**config.mk**
```make
export PLATFORM = asap7
export DESIGN_NAME = dram_cmd_scheduler
export DESIGN_NICKNAME = d
export VERILOG_FILES = /design/src/rtl/dram_cmd_scheduler.sv
export SDC_FILE = /design/constraint.sdc
export NUM_CORES = 1
export LEC_CHECK = 0
export BUFFER_PORTS_ARGS = -buffer_cell BUFx4_ASAP7_75t_R
export CORE_MARGIN = 1
export CORE_UTILIZATION = 29
export CORNER = BC
export CTS_CLUSTER_SIZE = 10
export DETAILED_ROUTE_END_ITERATION = 7
export SKIP_LAST_GASP = 1
export SLEW_MARGIN = 20
export SYNTH_ARGS = -nofsm -noshare
export SYNTH_HDL_FRONTEND = slang
export SYNTH_SLANG_ARGS = --single-unit
```
**constraint.sdc**
```tcl
# times in ps, capacitances in fF
create_clock -name clk_in -period 335 [get_ports clk_in]
set_clock_uncertainty 15 [all_clocks]
set_input_delay 33.5 -clock clk_in [delete_from_list [all_inputs] [get_ports clk_in]]
set_output_delay 33.5 -clock clk_in [all_outputs]
set_load 5 [all_outputs]
```
**src/rtl/dram_cmd_scheduler.sv**
```systemverilog
// In-order open-page DRAM command scheduler: one request at a time, emitting
// the minimal PRECHARGE/ACTIVATE/READ/WRITE sequence under bank and bus timing.

module dram_bank_entry #(
  parameter int ROW_BITS = 8,
  parameter int TW       = 5,
  parameter int PRE_LOAD = 4,
  parameter int ACT_LOAD = 7
) (
  input  logic                clk_in,
  input  logic                rst_in,
  input  logic                pre_i,
  input  logic                act_i,
  input  logic [ROW_BITS-1:0] row_i,
  output logic                open_o,
  output logic [ROW_BITS-1:0] row_o,
  output logic                idle_o
);
  logic                open_q, open_d;
  logic [ROW_BITS-1:0] row_q, row_d;
  logic [TW-1:0]       tmr_q, tmr_d;

  // Timer loads L-1 so the dependent command lands exactly L cycles later.
  always_comb begin
    open_d = open_q;
    row_d  = row_q;
    tmr_d  = (tmr_q == '0) ? tmr_q : tmr_q - TW'(1);
    if (pre_i) begin
      open_d = 1'b0;
      tmr_d  = TW'(PRE_LOAD);
    end else if (act_i) begin
      open_d = 1'b1;
      row_d  = row_i;
      tmr_d  = TW'(ACT_LOAD);
    end
  end

  always_ff @(posedge clk_in) begin
    if (rst_in) begin
      open_q <= 1'b0;
      row_q  <= '0;
      tmr_q  <= '0;
    end else begin
      open_q <= open_d;
      row_q  <= row_d;
      tmr_q  <= tmr_d;
    end
  end

  assign open_o = open_q;
  assign row_o  = row_q;
  assign idle_o = (tmr_q == '0);
endmodule

module dram_cmd_scheduler #(
  parameter int CAS_LATENCY        = 22,
  parameter int ACTIVATION_LATENCY = 8,
  parameter int PRECHARGE_LATENCY  = 5,
  parameter int BURST_CYCLES       = 4,
  parameter int BANK_GROUPS        = 2,
  parameter int BANKS_PER_GROUP    = 4,
  parameter int ROW_BITS           = 8,
  parameter int COL_BITS           = 4,
  parameter int PADDR_BITS         = 64
) (
  input  logic                                clk_in,
  input  logic                                rst_in,
  input  logic                                req_valid_in,
  output logic                                req_ready_out,
  input  logic                                req_write_in,
  input  logic [PADDR_BITS-1:0]               req_addr_in,
  input  logic [7:0][63:0]                    req_data_in,
  output logic                                cmd_valid_out,
  output logic [2:0]                          cmd_out,
  output logic [$clog2(BANK_GROUPS)-1:0]      bank_group_out,
  output logic [$clog2(BANKS_PER_GROUP)-1:0]  bank_out,
  output logic [ROW_BITS-1:0]                 row_out,
  output logic [COL_BITS-1:0]                 col_out,
  output logic [7:0][63:0]                    wdata_out,
  output logic                                done_out,
  output logic                                done_hit_out
);
  localparam int BKW    = $clog2(BANKS_PER_GROUP);
  localparam int BGW    = $clog2(BANK_GROUPS);
  localparam int IW     = BGW + BKW;
  localparam int NB     = 1 << IW;
  localparam int FW     = ROW_BITS + BGW + BKW + COL_BITS;
  localparam int RD_GAP = CAS_LATENCY + BURST_CYCLES;
  localparam int MAXG0  = (RD_GAP > ACTIVATION_LATENCY) ? RD_GAP : ACTIVATION_LATENCY;
  localparam int MAXL   = (MAXG0 > PRECHARGE_LATENCY) ? MAXG0 : PRECHARGE_LATENCY;
  localparam int TW     = $clog2(MAXL + 1);

  localparam logic [2:0] CMD_READ  = 3'd0;
  localparam logic [2:0] CMD_WRITE = 3'd1;
  localparam logic [2:0] CMD_ACT   = 3'd2;
  localparam logic [2:0] CMD_PRE   = 3'd3;

  typedef enum logic [1:0] {S_IDLE, S_PRE, S_ACT, S_COL} state_t;

  // Field order mirrors the address layout above the 3-bit byte offset.
  typedef struct packed {
    logic                write;
    logic [ROW_BITS-1:0] row;
    logic [BGW-1:0]      bg;
    logic [BKW-1:0]      bank;
    logic [COL_BITS-1:0] col;
  } req_t;

  state_t          state_q, state_d;
  req_t            req_q, req_d, in_req;
  logic            hit_q, hit_d;
  logic            ready_q, ready_d;
  logic [TW-1:0]   col_tmr_q, col_tmr_d;
  logic [7:0][63:0] wdata_q, wdata_d;
  logic            cmd_valid_q, cmd_valid_d;
  logic [2:0]      cmd_q, cmd_d;
  logic [BGW-1:0]  bg_q, bg_d;
  logic [BKW-1:0]  bank_q, bank_d;
  logic [ROW_BITS-1:0] row_q, row_d;
  logic [COL_BITS-1:0] col_q, col_d;
  logic            done_q, done_d, done_hit_q, done_hit_d;
  logic            pre_issue, act_issue;

  logic [NB-1:0]               bk_open, bk_idle;
  logic [NB-1:0][ROW_BITS-1:0] bk_row;
  logic [IW-1:0]               in_idx, cur_idx;
  logic                        unused_addr;

  assign in_req      = {req_write_in, req_addr_in[3 +: FW]};
  assign in_idx      = {in_req.bg, in_req.bank};
  assign cur_idx     = {req_q.bg, req_q.bank};
  assign unused_addr = ^{req_addr_in[PADDR_BITS-1:3+FW], req_addr_in[2:0]};

  for (genvar i = 0; i < NB; i++) begin : g_bank
    dram_bank_entry #(
      .ROW_BITS (ROW_BITS),
      .TW       (TW),
      .PRE_LOAD (PRECHARGE_LATENCY - 1),
      .ACT_LOAD (ACTIVATION_LATENCY - 1)
    ) u_bank (
      .clk_in (clk_in),
      .rst_in (rst_in),
      .pre_i  (pre_issue && (cur_idx == IW'(i))),
      .act_i  (act_issue && (cur_idx == IW'(i))),
      .row_i  (req_q.row),
      .open_o (bk_open[i]),
      .row_o  (bk_row[i]),
      .idle_o (bk_idle[i])
    );
  end

  always_comb begin
    state_d     = state_q;
    req_d       = req_q;
    hit_d       = hit_q;
    wdata_d     = wdata_q;
    col_tmr_d   = (col_tmr_q == '0) ? col_tmr_q : col_tmr_q - TW'(1);
    cmd_valid_d = 1'b0;
    cmd_d       = cmd_q;
    bg_d        = bg_q;
    bank_d      = bank_q;
    row_d       = row_q;
    col_d       = col_q;
    done_d      = 1'b0;
    done_hit_d  = 1'b0;
    pre_issue   = 1'b0;
    act_issue   = 1'b0;

    case (state_q)
      S_IDLE: begin
        if (req_valid_in && ready_q) begin
          req_d   = in_req;
          wdata_d = req_data_in;
          hit_d   = 1'b0;
          if (!bk_open[in_idx]) begin
            state_d = S_ACT;
          end else if (bk_row[in_idx] == in_req.row) begin
            state_d = S_COL;
            hit_d   = 1'b1;
          end else begin
            state_d = S_PRE;
          end
        end
      end
      S_PRE: begin
        if (bk_idle[cur_idx]) begin
          pre_issue   = 1'b1;
          cmd_valid_d = 1'b1;
          cmd_d       = CMD_PRE;
          state_d     = S_ACT;
        end
      end
      S_ACT: begin
        if (bk_idle[cur_idx]) begin
          act_issue   = 1'b1;
          cmd_valid_d = 1'b1;
          cmd_d       = CMD_ACT;
          state_d     = S_COL;
        end
      end
      S_COL: begin
        if (bk_idle[cur_idx] && (col_tmr_q == '0)) begin
          cmd_valid_d = 1'b1;
          cmd_d       = req_q.write ? CMD_WRITE : CMD_READ;
          done_d      = 1'b1;
          done_hit_d  = hit_q;
          col_tmr_d   = req_q.write ? TW'(BURST_CYCLES) : TW'(RD_GAP - 1);
          state_d     = S_IDLE;
        end
      end
      default: state_d = S_IDLE;
    endcase

    if (cmd_valid_d) begin
      bg_d   = req_q.bg;
      bank_d = req_q.bank;
      row_d  = req_q.row;
      col_d  = req_q.col;
    end
    // Ready lags the column command by a cycle so acceptance never overlaps a command.
    ready_d = (state_d == S_IDLE) && !cmd_valid_d;
  end

  always_ff @(posedge clk_in) begin
    if (rst_in) begin
      state_q     <= S_IDLE;
      req_q       <= '0;
      hit_q       <= 1'b0;
      ready_q     <= 1'b0;
      col_tmr_q   <= '0;
      wdata_q     <= '0;
      cmd_valid_q <= 1'b0;
      cmd_q       <= '0;
      bg_q        <= '0;
      bank_q      <= '0;
      row_q       <= '0;
      col_q       <= '0;
      done_q      <= 1'b0;
      done_hit_q  <= 1'b0;
    end else begin
      state_q     <= state_d;
      req_q       <= req_d;
      hit_q       <= hit_d;
      ready_q     <= ready_d;
      col_tmr_q   <= col_tmr_d;
      wdata_q     <= wdata_d;
      cmd_valid_q <= cmd_valid_d;
      cmd_q       <= cmd_d;
      bg_q        <= bg_d;
      bank_q      <= bank_d;
      row_q       <= row_d;
      col_q       <= col_d;
      done_q      <= done_d;
      done_hit_q  <= done_hit_d;
    end
  end

  assign req_ready_out  = ready_q;
  assign cmd_valid_out  = cmd_valid_q;
  assign cmd_out        = cmd_q;
  assign bank_group_out = bg_q;
  assign bank_out       = bank_q;
  assign row_out        = row_q;
  assign col_out        = col_q;
  assign wdata_out      = wdata_q;
  assign done_out       = done_q;
  assign done_hit_out   = done_hit_q;
endmodule

```
# == Yosys cells after proc, flatten, opt, wreduce, memory -nomap -nowiden ==
# Index checks and enable logic that the tools add are counted.
# totals
regBits,670
out_inout_bits,534
# classes
bitwise_logic,10
n_lt_le_gt_ge,2
eq_ne,30
addsub,9
reduce_logical,62
muxes,53
# op_table
op,n
$mux W3,27
$logic_not A5 Y1,9
$sub A5 B1 Y5 const B,9
$reduce_or A3 Y1,9
$bmux W8 S3,1
$ne A3 B1 Y1 const B,8
$mux W5,4
$reduce_or A2 Y1,10
$logic_and A1 B1 Y1,19
$reduce_and A2 Y1,9
$ne A2 B1 Y1 const B,8
$eq A3 B3 Y1 const B,4
$mux W2,6
$not A1 Y1,10
$mux W1,9
$pmux W3 S3,1
$eq A8 B8 Y1,1
$lt A3 B4 Y1 const B,2
$mux W8,1
$pmux W2 S4,1
$bmux W1 S3,2
$eq A3 B2 Y1 const B,2
$ne A2 B2 Y1 const B,3
$eq A2 B2 Y1 const B,2
other kinds (8),9

# == Longest topological paths before layout ==
# Gate-level depths: netlist of run 1.
# depth
word_depth,9
mapped_depth,11
mapped_depth_nobuf,7

# == Cells and area by module ==
# A second synthesis of run 1 with hierarchy kept.
# hier_totals
hier_cells,3108
area_unflattened_um2,400.090
# by_module_without_submodules
mod,area_per_inst_um2,instances,cells_per_inst
dram_cmd_scheduler,331.039,1,2580
dram_bank_entry,8.631,8,66

# == Worst setup path before layout of run 1 ==
# OpenSTA, ideal clock, no wires.
# synth_path
path_kind,register to register
from,reg g_bank[5].u_bank.tmr_q[0]
to,reg g_bank[1].u_bank.tmr_q[2]
setup_slack_ps,66.5
t_required_ps,304.8
t_arrival_ps,238.3
n_path_buf,2
path_stages_with_launch,10
setup_ps,15.2
cell_sequence,DFFHQNx1 -> AND4x2 -> AO32x1 -> AO211x2 -> OA21x2 -> BUFx6f -> AND4x1 -> BUFx3 -> OA21x2 -> OA211x2
# synth_between
elab_chain_len,8
# synth_rtl
element,line,text
start: declaration,21,"logic [TW-1:0] tmr_q, tmr_d;"
start signal: assignment,46,tmr_q <= tmr_d;
$logic_not A5 Y1 (*),52,assign idle_o = (tmr_q == '0);
$bmux W1 S3 (*),"186, 194",
$mux W1 (not written as such) (*),"186, 194",
$mux W1 (*),"186, 194",
$mux W1,169,case (state_q)
$logic_and A1 B1 Y1,144,".act_i (act_issue && (cur_idx == IW'(i))),"
$mux W3,31,end else if (act_i) begin
$mux W3,28,if (pre_i) begin
end signal: assignment,46,
end: declaration,21,
# Mark *: on every way between the ends. The rest lies on a longest branch, timed or not. The select of a mux whose other input is x is not followed.
# A chain may end at the register's enable or synchronous reset.

# == Worst setup path after layout of run 1 ==
# layout_path
from,reg state_q[0]
to,"reg wdata_q, in the netlist wdata_out[416]"
# layout_between
elab_chain_len,2
# layout_rtl
element,line,text
start: declaration,109,"state_t state_q, state_d;"
start signal: assignment,241,state_q <= state_d;
$logic_not A2 Y1,169,
$reduce_and A2 Y1 (no line),-,
end signal: assignment,246,wdata_q <= wdata_d;
end: declaration,114,"logic [7:0][63:0] wdata_q, wdata_d;"
# Every way passes these cells.

==> impl_metrics.env, run 1 <==
export IMPL_tightest_slew_ps=221
export IMPL_finalHoldViolCount=0
export IMPL_postCtsSetupBuffers=0
export IMPL_postRouteAntennaNets=0
export IMPL_netlist_area_um2=396
export IMPL_period_share=0.901
export IMPL_r2r_end="wdata_out[416]"
export IMPL_endpoint="wdata_out[416]"
export IMPL_cp_top_family="simple AND/OR/NAND/NOR gates"
export IMPL_final_setup_tns_ps=0
export IMPL_drive_above_1_share=0.718
export IMPL_net_switching_power_mw=4.13
export IMPL_routed_wl_m4_um=2640
export IMPL_multi_input_area_um2=157
export IMPL_p_clk_frac=0.253
export IMPL_die_w_um=38.9
export IMPL_cap_violations=0
export IMPL_drtIter0Drc=752
export IMPL_timing_slew_headroom=0.310
export IMPL_p_leak_nw=474
export IMPL_seqCellArea_um2=195
export IMPL_max_freq_mhz=3310
export IMPL_clk_pin_slew_worst_paths_ps=9
export IMPL_synth_commonest_cells="DFFHQNx1, OA211x2, INVx1"
export IMPL_synthesis_nets=3623
export IMPL_final_min_clock_period_ps=302
export IMPL_worstPathCellList="INVx1, OR4x2, BUFx6f, OR2x2, BUFx2, OA211x2"
export IMPL_yosys_area_top_type="DFFHQNx1"
export IMPL_outcome="finished, final reports clean"
export IMPL_ys_seq_area_frac=0.493
export IMPL_clock_path_buffers=3
export IMPL_endpoint_kind="flop"
export IMPL_ios=1114
export IMPL_rsz0062_at_grt="no"
export IMPL_portBuffers=1063
export IMPL_switching_share=0.318
export IMPL_die_h_um=38.9
export IMPL_reg2reg_depth=6
export IMPL_path_buf_inv=3
export IMPL_setup_ws_ps=33.3
export IMPL_fillCellCount=6061
export IMPL_track_usage=0.105
export IMPL_synth_area_leaders="DFFHQNx1, OA211x2, OR2x2, INVx1, BUFx2"
export IMPL_crit_type="reg -> reg"
export IMPL_ys_types=32
export IMPL_htreeDepth=3
export IMPL_whs_ps=5.67
export IMPL_grt_pass1_vias=31400
export IMPL_worstPathMaxFanout=91
export IMPL_hp_class="in -> reg"
export IMPL_cts_buffers=76
export IMPL_synthArstFlopShare=0
export IMPL_synth_cells=3043
export IMPL_power_density_nw_per_um2=20400
export IMPL_final_nets=6109
export IMPL_synth_avg_cell_area_um2=0.130
export IMPL_synth_most_common_cell="DFFHQNx1"
export IMPL_dr_pass1_iters=4
export IMPL_slew_viol_final=0
export IMPL_wl_m3_um=6170
export IMPL_crit_cells=6
export IMPL_yosys_area_top_type_share=0.493
export IMPL_ctsResizeCount=0
export IMPL_r2r_start="state_q[0]"
export IMPL_via_per_inst=6.47
export IMPL_worstSetupStartpoint="state_q[0]"
export IMPL_crit_required_ps=391
export IMPL_cts_tree="built"
export IMPL_pwr_share_comb=0.404
export IMPL_syn_to_final_growth_pct=61.2
export IMPL_drc_errors=0
export IMPL_cts_sinks=669
export IMPL_wl_m2_um=4790
export IMPL_place_congestion=0.614
export IMPL_r2r_slack_ps=33
export IMPL_drt_wl_total_um=14300
export IMPL_ctsRootBufferMaster="BUFx8"
export IMPL_wl_per_cell_um=2.43
export IMPL_vias=38000
export IMPL_worst_path_max_delay_cell="OR4x2"
export IMPL_grt_pass1_wl_um=19500
export IMPL_dieArea_um2=1520
export IMPL_vdd_drop_max_mv=7.58
export IMPL_synth_main_ff_cell="DFFHQNx1"
export IMPL_top_layer="M6"
export IMPL_clk_latency_ps=80
export IMPL_ys_seq_elements=669
export IMPL_setup_violations_final=0
export IMPL_worstPathArrival_ps=357
export IMPL_pre_cts_slack_ps=48.7
export IMPL_core_area_um2=1350
export IMPL_slowest_delay_ps=52
export IMPL_rows=136
export IMPL_grt_max_degree=97
export IMPL_gr_total_overflow=0
export IMPL_insertedDiodeCount=0
export IMPL_hpwl_um=9980
export IMPL_power_frac_seq=0.343
export IMPL_p_int_mw=8.87
export IMPL_initial_utilization=0.292
export IMPL_ys_warn_count=1
export IMPL_crit_path_start_kind="flop"
## worst min-delay path, delay by kind of cell
family	cells	cell delay (ps)
and+or+nand+nor	1	17
AOI/OAI and AO/OA	1	17
buffers and inverters	2	29
## final cells by class
cell class              instances  area share
clock buffers                  78      0.0368
well taps                     341      0.0156
inverters                     607      0.0417
tie cells                       1   0.0000686
repair buffers               2631       0.352
flip-flops and latches        669       0.306
multi-input cells            1543       0.247
clock inverters                 5     0.00187
## flip-flops by register name, indices dropped and copies added (netlist names), 2 cells and up
register	count
cmd_out	2
g_bank.u_bank.tmr_q	40
state_q	2
g_bank.u_bank.row_o	64
req_q	13
g_bank.u_bank.open_o	8
row_out	8
col_out	4
col_tmr_q	5
wdata_out	512
cur_idx	3
bank_out	2
## layout by cell type, fill, tap and decap left out, types with 25 or more instances in the layout
master and instances:
BUFx16f 68, BUFx2 1514, OA21x2 25, AND3x1 46, OA211x2 653, NAND2x1 132
AND2x2 33, OR2x2 527, AOI21x1 25, INVx1 606, BUFx3 42, BUFx4 1063
DFFHQNx1 669
## per-layer routing
layer / vias up / GRT usage
M4: 619 / 0.0841
M6: 0 / 0
M7: - / 0
M5: 8 / 0.0412
M1: 14800 / -
M3: 2899 / 0.181
M2: 19700 / 0.216
## cell families after synthesis
family | share of synthesized area
AOI/OAI and AO/OA | 0.216
xor gates and xnor gates | 0.00365
buffers and inverters | 0.109
DFF | 0.493
other | 0.000111
and+or+nand+nor | 0.177
## power groups by stage
stage          Sequential, mW  Clock, mW  Combinational [mW]
6_report                 4.46       3.29                5.25
3_5_place_dp             4.53          0                4.66
4_1_cts                  4.46       3.32                5.01
2_1_floorplan            4.51          0                3.20
3_3_place_gp             4.53          0                4.66
5_1_grt                  4.48       3.42                5.44
## what timing repair did
action,4_1_cts,5_1_grt
endpoints found under the setup margin,0,0
hold buffers,874,639
hold endpoints to repair,572,243
## worst min path at each step
stage,start,end,slack (ps),cells past startpoint
floorplan,g_bank[5].u_bank.open_o,g_bank[5].u_bank.open_o,22,1
global placement,g_bank[5].u_bank.open_o,g_bank[5].u_bank.open_o,23,1
detailed placement,g_bank[5].u_bank.open_o,g_bank[5].u_bank.open_o,23,1
CTS,req_data_in[335],wdata_out[335],-30,3
global route,req_data_in[505],wdata_out[505],-0.3,5
finish,req_write_in,req_q[15],6,4
## metrics by stage
step	total power, mW	util	cells	cell area, µm²
3_5_place_dp	9.20	0.371	4279	503
4_1_cts	12.8	0.437	5236	591
5_1_grt	13.3	0.471	5875	638
3_3_place_gp	9.19	0.371	4279	503
6_report	13.0	0.471	5875	638
2_1_floorplan	7.71	-	3043	396
Power figures use the tool's default switching activity.
==> inputs of run 2 (changes only) <==
--- a/config.mk
+++ b/config.mk
@@ -15,4 +15,6 @@
 export SLEW_MARGIN = 20
 export SYNTH_ARGS = -nofsm -noshare
 export SYNTH_HDL_FRONTEND = slang
+export SYNTH_HIERARCHICAL = 1
+export SYNTH_MINIMUM_KEEP_SIZE = 0
 export SYNTH_SLANG_ARGS = --single-unit
==> impl_metrics.env, run 2 <==
export IMPL_mostFrequentLayoutCells="BUFx2, BUFx4, INVx1"
export IMPL_vias=39700
export IMPL_crit_path_start_kind="flop"
export IMPL_timing_slew_headroom=0.337
export IMPL_worstPathCellList="AND5x2, OR2x2, OA211x2, OR4x2, NAND2x1, OR4x1, OR3x1, INVx1, INVx1, OR3x1, OA211x2"
export IMPL_largest_reg_flops=512
export IMPL_switching_share=0.313
export IMPL_wl_m3_um=6650
export IMPL_fin_util=0.474
export IMPL_r2r_end="g_bank[7].u_bank/row_o[4]"
export IMPL_synthesis_nets=3688
export IMPL_m3_usage=0.195
export IMPL_via_per_inst=6.59
export IMPL_max_freq_mhz=3060
export IMPL_fillCellCount=6173
export IMPL_finalHoldViolCount=0
export IMPL_ctsRootBufferMaster="BUFx8"
export IMPL_synth_commonest_cells="INVx1, DFFHQNx1, OA211x2"
export IMPL_grt_max_degree=82
export IMPL_pwr_share_comb=0.373
export IMPL_synthAdderAreaFrac=0
export IMPL_yosys_area_top_type="DFFHQNx1"
export IMPL_slew_viol_final=0
export IMPL_postPlaceCellArea_um2=510
export IMPL_outcome="finished, final reports clean"
export IMPL_ys_seq_area_frac=0.488
export IMPL_place_congestion=0.611
export IMPL_synth_most_common_cell="INVx1"
export IMPL_grt_pass1_wl_um=20500
export IMPL_p_int_mw=8.14
export IMPL_grt_use_m4=0.0777
export IMPL_portBuffers=1063
export IMPL_net_switching_power_mw=3.71
export IMPL_yosys_area_top_type_share=0.488
export IMPL_design_area_um2=650
export IMPL_slowest_delay_ps=45
export IMPL_crit_required_ps=392
export IMPL_wl_per_cell_um=2.58
export IMPL_htreeDepth=3
export IMPL_netlist_area_um2=400
export IMPL_p_leak_nw=477
export IMPL_cap_violations=0
export IMPL_final_min_clock_period_ps=326
export IMPL_synth_avg_cell_area_um2=0.129
export IMPL_tightest_slew_ps=212
export IMPL_power_frac_seq=0.346
export IMPL_track_usage=0.111
export IMPL_synth_cells=3108
export IMPL_reg2reg_depth=11
export IMPL_clk_latency_ps=84
export IMPL_synth_main_ff_cell="DFFHQNx1"
export IMPL_drive_above_1_share=0.705
export IMPL_power_density_nw_per_um2=18200
export IMPL_ys_warn_count=40
export IMPL_drtIter0Drc=830
export IMPL_period_share=0.974
export IMPL_min_delay_path_depth=5
export IMPL_gr_usage_m2=0.231
export IMPL_ios=1114
export IMPL_wl_m2_um=5260
export IMPL_rows=137
export IMPL_r2r_start="g_bank[3].u_bank/tmr_q[1]"
export IMPL_dieArea_um2=1530
export IMPL_dr_pass1_iters=4
export IMPL_synth_area_leaders="DFFHQNx1, OA211x2, OR2x2, INVx1, BUFx2"
export IMPL_gr_total_overflow=0
export IMPL_synth_simple_area_share=0.188
export IMPL_clock_path_buffers=3
export IMPL_vdd_drop_max_mv=8.11
export IMPL_worst_path_max_delay_cell="DFFHQNx1"
export IMPL_clk_pin_slew_worst_paths_ps=10
export IMPL_hp_class="in -> reg"
export IMPL_r2r_slack_ps=9
export IMPL_postRouteAntennaNets=0
export IMPL_core_area_um2=1370
export IMPL_routed_wl_m4_um=2650
export IMPL_p_clk_frac=0.281
export IMPL_worstPathMaxFanout=11
export IMPL_synth_comb_area_leader="compound AO/OA/AOI/OAI gates"
export IMPL_synth_xor_area_frac=0.000802
export IMPL_min_from="req_data_in[434]"
export IMPL_drt_wl_total_um=15500
export IMPL_syn_to_final_growth_pct=62.6
export IMPL_drc_errors=0
export IMPL_die_h_um=39.1
export IMPL_final_common_cell="BUFx2"
export IMPL_final_nets=6253
export IMPL_whs_ps=6.20
export IMPL_endpoint_kind="flop"
export IMPL_synth_compound_area_frac=0.209
export IMPL_cts_tree="built"
export IMPL_die_w_um=39.1
export IMPL_synthArstFlopShare=0
export IMPL_worstPathArrival_ps=383
export IMPL_grt_pass1_vias=32600
export IMPL_hold_path_end="wdata_out[434]"
export IMPL_crit_type="reg -> reg"
export IMPL_cts_buffers=76
export IMPL_initial_utilization=0.292
export IMPL_cts_sinks=669
export IMPL_ys_types=34
export IMPL_hpwl_um=10900
export IMPL_ys_seq_elements=669
export IMPL_p_total_mw=11.8
export IMPL_grt_busiest_layer="M2"
export IMPL_setup_violations_final=0
export IMPL_insertedDiodeCount=0
-- run 2: layout make-up --
class / count / area (µm²) / share of cell area
Inverter: 683 / 29.9 / 0.0460
Clock inverter: 6 / 2.39 / 0.00368
Sequential cell: 669 / 195 / 0.300
Timing Repair Buffer: 2694 / 230 / 0.354
Tap cell: 343 / 10.0 / 0.0154
Clock buffer: 77 / 23.1 / 0.0356
Multi-Input combinational cell: 1548 / 159 / 0.245
Tie cell: 1 / 0.0437 / 0.0000673
-- run 2: cells by family after synthesis --
family / count (synthesis)
AO/OA/AOI/OAI: 718
XOR/XNOR: 2
buffers and inverters: 891
flip-flops: 669
other: 1
AND/OR/NAND/NOR: 827
-- run 2: stage by stage --
step,setup slack [ps],std cells,TNS (ps)
after floorplan,17.8,3108,0
after global placement,13.4,4375,0
after detailed placement,12.2,4375,0
after CTS,11.6,5352,0
after global routing,-3.62,6021,-25.9
final,8.68,6021,0
-- run 2: worst max-delay path, delay by kind of cell (launching register included) --
family | cells | cell delay (ps)
flops | 1 | 45
buf+inv | 2 | 44
simple gates | 7 | 164
compound gates | 2 | 45
-- run 2: what timing repair did --
| item | 4_1_cts | 5_1_grt |
|---|---|---|
| hold buffers | 894 | 661 |
| hold endpoints to repair | 550 | 245 |
| gates resized for setup | 0 | 11 |
| setup buffers | 0 | 3 |
| endpoints found under the setup margin | 0 | 25 |
-- run 2: worst max-delay path by stage --
stage / startpoint / endpoint / slack [ps] / cells past startpoint
after floorplan: g_bank[6].u_bank/tmr_q[3] / g_bank[7].u_bank/row_o[0] / 18 / 12
after global placement: g_bank[6].u_bank/tmr_q[1] / g_bank[7].u_bank/row_o[1] / 13 / 11
after detailed placement: g_bank[6].u_bank/tmr_q[1] / g_bank[7].u_bank/row_o[4] / 12 / 11
after CTS: g_bank[3].u_bank/tmr_q[1] / g_bank[5].u_bank/row_o[4] / 12 / 11
after global routing: state_q[1] / wdata_out[52] / -4 / 6
final: g_bank[3].u_bank/tmr_q[1] / g_bank[7].u_bank/row_o[4] / 9 / 11
-- run 2: per-layer routing --
metal | up-vias | share of wire
M7 | - | 0
M6 | 4 | 0.00032
M5 | 12 | 0.062
M4 | 709 | 0.17
M3 | 3053 | 0.43
M2 | 20800 | 0.34
M1 | 15200 | -
-- run 2: power groups by stage --
stage	Clock, mW	Sequential [mW]	Combinational (mW)
after CTS	3.35	4.10	4.14
final	3.33	4.11	4.41
after detailed placement	0	4.18	3.81
after floorplan	0	4.16	2.56
after global placement	0	4.18	3.81
after global routing	3.46	4.12	4.56
==> inputs of run 3 (changes only) <==
--- a/config.mk
+++ b/config.mk
@@ -11,6 +11,7 @@
 export CORNER = BC
 export CTS_CLUSTER_SIZE = 10
 export DETAILED_ROUTE_END_ITERATION = 7
+export PLACE_DENSITY = 0.49
 export SKIP_LAST_GASP = 1
 export SLEW_MARGIN = 20
 export SYNTH_ARGS = -nofsm -noshare
==> constraint.sdc (replaced) <==
# times in ps, capacitances in fF
create_clock -name clk_in -period 350 [get_ports clk_in]
set_clock_uncertainty 15 [all_clocks]
set_input_delay 35 -clock clk_in [delete_from_list [all_inputs] [get_ports clk_in]]
set_output_delay 35 -clock clk_in [all_outputs]
set_load 5 [all_outputs]
==> impl_metrics.env, run 3 (synthesis gave the netlist of run 2 again) <==
export IMPL_outcome="finished, final reports clean"
export IMPL_postPlaceCellArea_um2=510
export IMPL_critPathMostFrequentCell="OA211x2"
export IMPL_postRouteAntennaNets=0
export IMPL_p_int_mw=7.76
export IMPL_drive_above_1_share=0.694
export IMPL_ctsResizeCount=0
export IMPL_cp_top_family="simple AND/OR/NAND/NOR gates"
export IMPL_insertedDiodeCount=0
export IMPL_switching_share=0.310
export IMPL_grt_pass1_wl_um=21400
export IMPL_pwr_share_comb=0.365
export IMPL_endpoint_kind="flop"
export IMPL_crit_path_start_kind="flop"
export IMPL_worst_path_max_delay_cell="DFFHQNx1"
export IMPL_grt_max_degree=89
export IMPL_path_buf_inv=2
export IMPL_clock_path_buffers=3
export IMPL_p_leak_nw=460
export IMPL_dieArea_um2=1530
export IMPL_portBuffers=1063
export IMPL_via_per_inst=6.56
export IMPL_net_switching_power_mw=3.48
export IMPL_final_setup_tns_ps=0
export IMPL_initial_utilization=0.292
export IMPL_htreeDepth=3
export IMPL_slowest_delay_ps=46
export IMPL_gr_total_overflow=0
export IMPL_track_usage=0.118
export IMPL_r2r_start="g_bank[3].u_bank/tmr_q[3]"
export IMPL_p_clk_frac=0.285
export IMPL_timing_slew_headroom=0.520
export IMPL_cts_buffers=76
export IMPL_cts_tree="built"
export IMPL_fillCellCount=7151
export IMPL_drc_errors=0
export IMPL_ctsRootBufferMaster="BUFx8"
export IMPL_routed_wl_m4_um=2530
export IMPL_crit_type="reg -> reg"
export IMPL_ctsHoldBuffers=890
export IMPL_clk_latency_ps=79
export IMPL_die_h_um=39.1
export IMPL_crit_required_ps=400
export IMPL_slew_viol_final=0
export IMPL_drt_wl_total_um=15900
export IMPL_place_congestion=0.597
export IMPL_power_frac_seq=0.349
export IMPL_cap_violations=0
export IMPL_period_share=0.959
export IMPL_tightest_slew_ps=154
export IMPL_hp_class="in -> reg"
export IMPL_hpwl_um=11600
export IMPL_largest_reg_flops=512
export IMPL_clk_pin_slew_worst_paths_ps=9
export IMPL_grt_pass1_vias=32000
export IMPL_max_freq_mhz=2980
export IMPL_dr_pass1_iters=4
export IMPL_die_w_um=39.1
export IMPL_final_common_cell="BUFx2"
export IMPL_worstPathCellList="AND5x2, OR2x2, OA211x2, OR4x2, NAND2x1, OR4x1, BUFx3, NOR2x1, INVx1, OR3x1, OA211x2"
export IMPL_drtIter0Drc=773
export IMPL_postCtsSetupBuffers=0
export IMPL_cts_sinks=669
export IMPL_worstPathMaxFanout=11
export IMPL_ios=1114
export IMPL_power_density_nw_per_um2=17700
export IMPL_final_nets=6065
export IMPL_fin_util=0.464
export IMPL_syn_to_final_growth_pct=59.0
export IMPL_vias=38300
export IMPL_finalHoldViolCount=0
export IMPL_vdd_drop_max_mv=6.98
export IMPL_wl_m2_um=5770
export IMPL_placed_cells=4362
export IMPL_setup_violations_final=0
export IMPL_worstPathArrival_ps=386
export IMPL_mostFrequentLayoutCells="BUFx2, BUFx4, INVx1"
export IMPL_design_area_um2=636
export IMPL_finalNonFillerCells=5834
export IMPL_rsz0062_at_grt="no"
export IMPL_min_from="req_addr_in[11]"
export IMPL_worstSetupStartpoint="g_bank[3].u_bank/tmr_q[3]"
export IMPL_wl_m3_um=6530
export IMPL_rows=137
export IMPL_final_min_clock_period_ps=336
export IMPL_core_area_um2=1370
export IMPL_wl_per_cell_um=2.73
-- run 3: cell count changes in the layout (fill, tap and decap cells not counted), moves of 3 or more --
cell,delta
BUFx12f,-3
BUFx24,+3
BUFx16f,+3
BUFx3,-15
BUFx4f,-4
BUFx2,-167
-- run 3: tightest hold or removal path: stages --
cell and delay, ps:
BUFx2 11, BUFx4 19, OAI21x1 6, AND4x1 12, AND4x1 12, AO32x1 14
-- run 3: final cells by class --
class,instances,area [µm²],share of cell area
clock buffers,80,24.1,0.0379
well taps,343,10.0,0.0157
clock inverters,4,1.05,0.00165
repair buffers,2507,217,0.341
inverters,683,29.9,0.0470
flip-flops and latches,669,195,0.307
tie cells,1,0.0437,0.0000687
multi-input cells,1547,159,0.250
-- run 3: final timing paths --
path                            cells after the start                         to  slack, ps
worst min-delay path                                6                      hit_q          5
worst min register to register                      1                 row_out[5]         18
worst max register to register                     11  g_bank[5].u_bank/row_o[6]         14
worst max-delay path                               11  g_bank[5].u_bank/row_o[6]         14
-- run 3: metrics by stage --
stage	power [mW]	hold slack, ps	setup WS (ps)
after global routing	11.5	-0.224	4.64
final	11.2	5.41	14.2
after global placement	7.67	20.2	18.4
after detailed placement	7.66	20.4	16.6
after CTS	11.1	-27.1	14.6
after floorplan	6.43	14.7	32.8
-- run 3: routing by layer --
metal / track usage / vias up / share of wire
M7: 0 / - / 0
M6: 0 / 8 / 0
M5: 0.0518 / 12 / 0.068
M4: 0.0851 / 724 / 0.16
M3: 0.201 / 2638 / 0.41
M2: 0.249 / 20100 / 0.36
M1: - / 14800 / -
-- run 3: power by group through the flow --
stage	combinational, mW	clock (mW)	sequential, mW
after floorplan	2.45	0	3.98
after global placement	3.68	0	4.00
after detailed placement	3.67	0	4.00
after CTS	3.97	3.24	3.93
after global routing	4.26	3.34	3.94
final	4.11	3.21	3.92
